--- src/rtl/fb_port_arbiter.sv ---
// Framebuffer RAM arbiter: scanout read bursts take priority, a pixel writer fills idle cycles.
// Define FB_ARB_STATS_EN to build the writer stall counter; otherwise o_wr_stall_cnt is tied to 0.
module fb_port_arbiter #(
  parameter int ADDR_W    = 19,
  parameter int DATA_W    = 12,
  parameter int BURST_LEN = 16
) (
  input  logic              clk_100m,
  input  logic              reset,
  input  logic              i_rd_req,
  input  logic [ADDR_W-1:0] i_rd_addr,
  output logic [DATA_W-1:0] o_rd_data,
  output logic              o_rd_valid,
  output logic              o_rd_busy,
  output logic              o_rd_overrun,
  input  logic              i_wr_valid,
  output logic              o_wr_ready,
  input  logic [ADDR_W-1:0] i_wr_addr,
  input  logic [DATA_W-1:0] i_wr_data,
  output logic [ADDR_W-1:0] o_mem_addr,
  output logic [DATA_W-1:0] o_mem_wdata,
  output logic              o_mem_we,
  input  logic [DATA_W-1:0] i_mem_rdata,
  output logic [15:0]       o_wr_stall_cnt
);

  localparam int CNT_W = $clog2(BURST_LEN);
  localparam logic [CNT_W-1:0] LAST_BEAT = CNT_W'(BURST_LEN - 1);

  typedef enum logic [1:0] {
    IDLE = 2'b00,
    READ = 2'b01
  } state_t;

  state_t            r_state;
  logic [ADDR_W-1:0] r_base;
  logic [ADDR_W-1:0] r_pendAddr;
  logic [CNT_W-1:0]  r_cnt;
  logic              r_pendValid;
  logic              r_overrun;
  logic              r_rdValid;
  logic              r_busy;
  logic [DATA_W-1:0] r_rdHold;

  logic              w_lastBeat;
  logic              w_wrReady;
  logic [ADDR_W-1:0] w_readAddr;

  assign w_lastBeat = (r_cnt == LAST_BEAT);
  assign w_readAddr = r_base + ADDR_W'(r_cnt);
  assign w_wrReady  = (r_state == IDLE) && !i_rd_req;

  // On the last beat a queued request (pending first, else a same-cycle rd_req) chains with no gap.
  always_ff @(posedge clk_100m) begin
    if (reset) begin
      r_state     <= IDLE;
      r_cnt       <= '0;
      r_pendValid <= 1'b0;
      r_overrun   <= 1'b0;
      r_rdValid   <= 1'b0;
      r_busy      <= 1'b0;
    end else begin
      r_rdValid <= (r_state == READ);
      case (r_state)
        IDLE: begin
          if (i_rd_req) begin
            r_state <= READ;
            r_busy  <= 1'b1;
            r_base  <= i_rd_addr;
            r_cnt   <= '0;
          end
        end
        READ: begin
          if (!w_lastBeat) begin
            r_cnt <= r_cnt + 1'b1;
            if (i_rd_req) begin
              if (!r_pendValid) begin
                r_pendValid <= 1'b1;
                r_pendAddr  <= i_rd_addr;
              end else begin
                r_overrun <= 1'b1;
              end
            end
          end else if (r_pendValid) begin
            r_base      <= r_pendAddr;
            r_cnt       <= '0;
            r_pendValid <= i_rd_req;
            if (i_rd_req) begin
              r_pendAddr <= i_rd_addr;
            end
          end else if (i_rd_req) begin
            r_base <= i_rd_addr;
            r_cnt  <= '0;
          end else begin
            r_state <= IDLE;
            r_busy  <= 1'b0;
          end
        end
        default: begin
          r_state <= IDLE;
          r_busy  <= 1'b0;
        end
      endcase
    end
  end

  // Keeps the last returned word so rd_data holds steady between bursts.
  always_ff @(posedge clk_100m) begin
    if (r_rdValid) begin
      r_rdHold <= i_mem_rdata;
    end
  end

  assign o_rd_valid   = r_rdValid;
  assign o_rd_data    = r_rdValid ? i_mem_rdata : r_rdHold;
  assign o_rd_busy    = r_busy;
  assign o_rd_overrun = r_overrun;
  assign o_wr_ready   = w_wrReady;
  assign o_mem_we     = w_wrReady && i_wr_valid;
  assign o_mem_addr   = (r_state == READ) ? w_readAddr : i_wr_addr;
  assign o_mem_wdata  = i_wr_data;

`ifdef FB_ARB_STATS_EN
  logic [15:0] r_stallCnt;

  always_ff @(posedge clk_100m) begin
    if (reset) begin
      r_stallCnt <= '0;
    end else if (i_wr_valid && !w_wrReady && (r_stallCnt != 16'hFFFF)) begin
      r_stallCnt <= r_stallCnt + 16'd1;
    end
  end

  assign o_wr_stall_cnt = r_stallCnt;
`else
  assign o_wr_stall_cnt = 16'd0;
`endif

endmodule
--- config.mk ---
export PLATFORM = asap7
export DESIGN_NAME = fb_port_arbiter
export DESIGN_NICKNAME = d
export VERILOG_FILES = /design/src/rtl/fb_port_arbiter.sv
export SDC_FILE = /design/constraint.sdc
export NUM_CORES = 1
export LEC_CHECK = 0
export ABC_CLOCK_PERIOD_IN_PS = 390
export BUFFER_PORTS_ARGS = -buffer_cell BUFx2_ASAP7_75t_R
export CAP_MARGIN = 10
export CORE_MARGIN = 1
export CORE_UTILIZATION = 45
export CORNER = TC
export DETAILED_ROUTE_END_ITERATION = 8
export PLACE_DENSITY = 0.74
export SLEW_MARGIN = 0
export SYNTH_ARGS = -nofsm -noshare
export SYNTH_HDL_FRONTEND = slang
export SYNTH_SLANG_ARGS = --single-unit
--- constraint.sdc ---
# times in ps, capacitances in fF
create_clock -name clk_100m -period 390 [get_ports clk_100m]
set_input_delay 19.5 -clock clk_100m [delete_from_list [all_inputs] [get_ports clk_100m]]
set_output_delay 19.5 -clock clk_100m [all_outputs]
set_load 1 [all_outputs]
==> results.json <==
{
  "maxClockFrequency_mhz": 2569,
  "drt.antenna.violating_nets": 0,
  "cts.clk_slew.worst_paths_ps": 39,
  "min_from": "i_mem_rdata[9]",
  "wire_per_inst_um": 1.702,
  "drive_gt1_share_pct": 46.98,
  "clock_skew_after_layout_ps": 7.694,
  "pwr_density_cell_nw_per_um2": 9246,
  "initial_utilization_pct": 46.45,
  "worstPathBufferInverterCount": 1,
  "placement_rows": 38,
  "fin_setup_tns_ps": 0,
  "grt_pass1_wl_um": 1833,
  "setup_crit_path_kind": "register to output pin",
  "timing.critical_path.to_type": "output pin",
  "p_total_w": 0.0005879,
  "n_antenna_cell": 0,
  "via_count": 4146,
  "critPathLaunchType": "register",
  "clkLatencyLatePin_ps": 66,
  "worstHoldEndpoint": "r_rdHold[9]",
  "grt_setup_unrepaired": "true",
  "critical_path_required_ps": 371,
  "i_o_pins": 130,
  "critical_path.slowest_cell": "DFFHQNx1_ASAP7_75t_R",
  "final_min_period_over_clock_period_pct": 99.80,
  "first_iter_violations": 67,
  "route.final.wire_length_um": 1086,
  "first_global_vias": 4006,
  "ys.warnings.count": 1,
  "synth.area.top_cells": "DFFHQNx1_ASAP7_75t_R 34%, AO21x1_ASAP7_75t_R 7.8%, BUFx2_ASAP7_75t_R 7.3%, OA21x2_ASAP7_75t_R 6.9%, NAND2x1_ASAP7_75t_R 6.6%",
  "port_buffers": 89,
  "synth.cell_area_um2": 50.18,
  "tritoncts": "built",
  "slew-limit-headroom_pct": 48.29,
  "die_h_um": 12.56,
  "timing.final.crit_period_ps": 389.2,
  "yosysSeqAreaShare_pct": 33.70,
  "cp_data_arrival_time_ps": 370,
  "pin_count_of_the_biggest_net_entering_global_routing": 39,
  "grt_overflow_total": 0,
  "synth_top_cell_by_area": "DFFHQNx1_ASAP7_75t_R",
  "power.leakage_nw": 54.71,
  "cp_max_fo": 8,
  "min_path_type": "input port to register",
  "synth-main-ff-cell": "DFFHQNx1_ASAP7_75t_R",
  "finish.net_count": 624,
  "fp.dieArea_um2": 157.8,
  "timing.final.setup_violations": 0,
  "top_cell_type_s_share_of_synthesized_area_pct": 33.70,
  "asyncSetResetFlopFracSynth_pct": 0,
  "core-area_um2": 108.0,
  "postSynthAreaPerCell_um2": 0.1203,
  "ys_types": 38,
  "ir_drop_uv": 3267,
  "synthToLayoutAreaGrowth_pct": 26.70,
  "tritoncts_num_sinks": 58,
  "htree_num_levels": 3,
  "first_pass_iters": 4,
  "endpoints_failing_hold": 0,
  "dpl.hpwl_um": 740.8,
  "routed_via_density": 6.498,
  "grt_util_all_layers_pct": 8.532,
  "post_synth_inst_count": 417,
  "synth-seq-cells": 58,
  "max-clock-path-buffers": 2,
  "result_of_the_run": "complete, no violations",
  "min_path_cells": 5,
  "routabilityCongestion": 0.5139,
  "cp_top_family": "simple AND/OR/NAND/NOR gates",
  "worst-r2r-setup-slack_ps": 68,
  "maxCapViolCount": 0,
  "ff2ff_path_depth": 5,
  "worstMarginPinSlew_ps": 165.5,
  "report.final.slew_viol_count": 0,
  "die_w_um": 12.56,
  "remaining_drc_errors": 0,
  "cts_buffers": 9,
  "worst_reg2reg_endpoint": "r_pendAddr[12]",
  "critPathMaxStageDelay_ps": 82,
  "clock_tree.root_cell": "BUFx2_ASAP7_75t_R",
  "worstReg2RegStart": "o_rd_busy",
  "cp_cell_sequence": "OR3x1 > OR5x1 > OR4x1 > OA211x2 > BUFx3"
}
[where the power goes]
group	switching, W	internal (W)
clock network	0.0000771	0.0000911
logic	0.0000711	0.0000903
registers	0.0000266	0.000232
total	0.000175	0.000413
[how the worst max path moves through the flow]
stage | cells after the start | slack [ps] | from | end
2_1_floorplan | 9 | 58 | r_cnt[0] | o_mem_addr[12]
3_3_place_gp | 9 | 40 | r_base[0] | o_mem_addr[6]
3_5_place_dp | 9 | 35 | r_base[0] | o_mem_addr[6]
4_1_cts | 9 | -2 | r_cnt[0] | o_mem_addr[12]
5_1_grt | 9 | -13 | r_cnt[0] | o_mem_addr[8]
6_report | 5 | 0.8 | r_base[9] | o_mem_addr[17]
[cells by family after synthesis]
kind of cell             synth area share [%]
AO/OA/AOI/OAI                           26.12
XOR/XNOR                                2.586
adder cells (fa/ha/maj)                 1.191
buffers and inverters                   12.43
flip-flops                              33.70
other                                 0.08716
AND/OR/NAND/NOR                         23.88
[final cells by class]
class | count | area, µm²
Fill cell | 555 | 44.45
Multi-Input combinational cell | 267 | 26.99
Sequential cell | 58 | 16.91
Timing Repair Buffer | 173 | 13.19
Tap cell | 76 | 2.216
Clock buffer | 12 | 1.735
Inverter | 32 | 1.414
Tie cell | 16 | 0.6998
Clock inverter | 4 | 0.4228
[synthesized netlist by cell type (3+ instances only)]
cell                  count
AND2x2_ASAP7_75t_R       13
AND3x1_ASAP7_75t_R       37
AO21x1_ASAP7_75t_R       45
AO22x1_ASAP7_75t_R        3
AOI21x1_ASAP7_75t_R       4
BUFx2_ASAP7_75t_R        50
BUFx3_ASAP7_75t_R         4
BUFx6f_ASAP7_75t_R        4
DFFHQNx1_ASAP7_75t_R     58
INVx1_ASAP7_75t_R        32
MAJx2_ASAP7_75t_R         3
NAND2x1_ASAP7_75t_R      38
NOR2x1_ASAP7_75t_R       12
OA211x2_ASAP7_75t_R       8
OA21x2_ASAP7_75t_R       34
OAI21x1_ASAP7_75t_R      18
OR2x2_ASAP7_75t_R         4
OR3x1_ASAP7_75t_R        10
OR4x1_ASAP7_75t_R        10
OR5x1_ASAP7_75t_R         4
XNOR2x2_ASAP7_75t_R       3
XOR2x2_ASAP7_75t_R        4
[cell usage in the layout (no fill, tap or decap), types with 12 or more instances in the layout]
cell type	instances
BUFx2_ASAP7_75t_R	150
TIELOx1_ASAP7_75t_R	16
BUFx3_ASAP7_75t_R	30
OAI21x1_ASAP7_75t_R	18
AO21x1_ASAP7_75t_R	45
OA21x2_ASAP7_75t_R	34
NOR2x1_ASAP7_75t_R	12
AND3x1_ASAP7_75t_R	37
INVx1_ASAP7_75t_R	31
DFFHQNx1_ASAP7_75t_R	58
NAND2x1_ASAP7_75t_R	38
AND2x2_ASAP7_75t_R	13
[layer usage]
layer | global-route usage [%] | part of all wire [%] | vias to the layer above | routed length, µm
M7 | 0 | 0 | - | 0
M6 | 0.07862 | 0 | 0 | 0
M5 | 2.519 | 4.0 | 4 | 43
M4 | 2.934 | 8.7 | 65 | 94
M3 | 16.34 | 46 | 266 | 503
M2 | 19.88 | 41 | 2151 | 444
M1 | - | - | 1660 | -
[sequential cells by signal (all words and copies together), names as in the netlist]
signal and count:
r_pendAddr 19, o_rd_valid 1, r_base 19, o_rd_busy 1, r_pendValid 1, r_rdHold 12
o_rd_overrun 1, r_cnt 4
[tightest hold or removal path, stage by stage]
cell	delay, ps
BUFx2_ASAP7_75t_R	15
BUFx2_ASAP7_75t_R	17
BUFx2_ASAP7_75t_R	17
NAND2x1_ASAP7_75t_R	10
OAI21x1_ASAP7_75t_R	9
[per-stage QoR]
stage | instance area [µm²] | utilization [%] | std cells | hold slack, ps | setup WS (ps)
after floorplan | 50.84 | - | 432 | 27.63 | 58.46
after global placement | 55.55 | 51.42 | 547 | 39.02 | 40.29
after detailed placement | 55.55 | 51.42 | 547 | 39.02 | 35.21
after CTS | 63.19 | 58.49 | 635 | 3.084 | -2.436
after global routing | 63.58 | 58.85 | 638 | 0.7748 | -12.93
final | 63.58 | 58.85 | 638 | 4.036 | 0.7921
[what timing repair did]
action	in CTS	in global routing
setup buffers	8	3
endpoints found under the hold margin	39	0
hold buffers	64	0
pin swaps	14	8
resized for setup	8	7
setup endpoints to repair	14	12
Note: power is estimated with default switching activity, not from simulation.
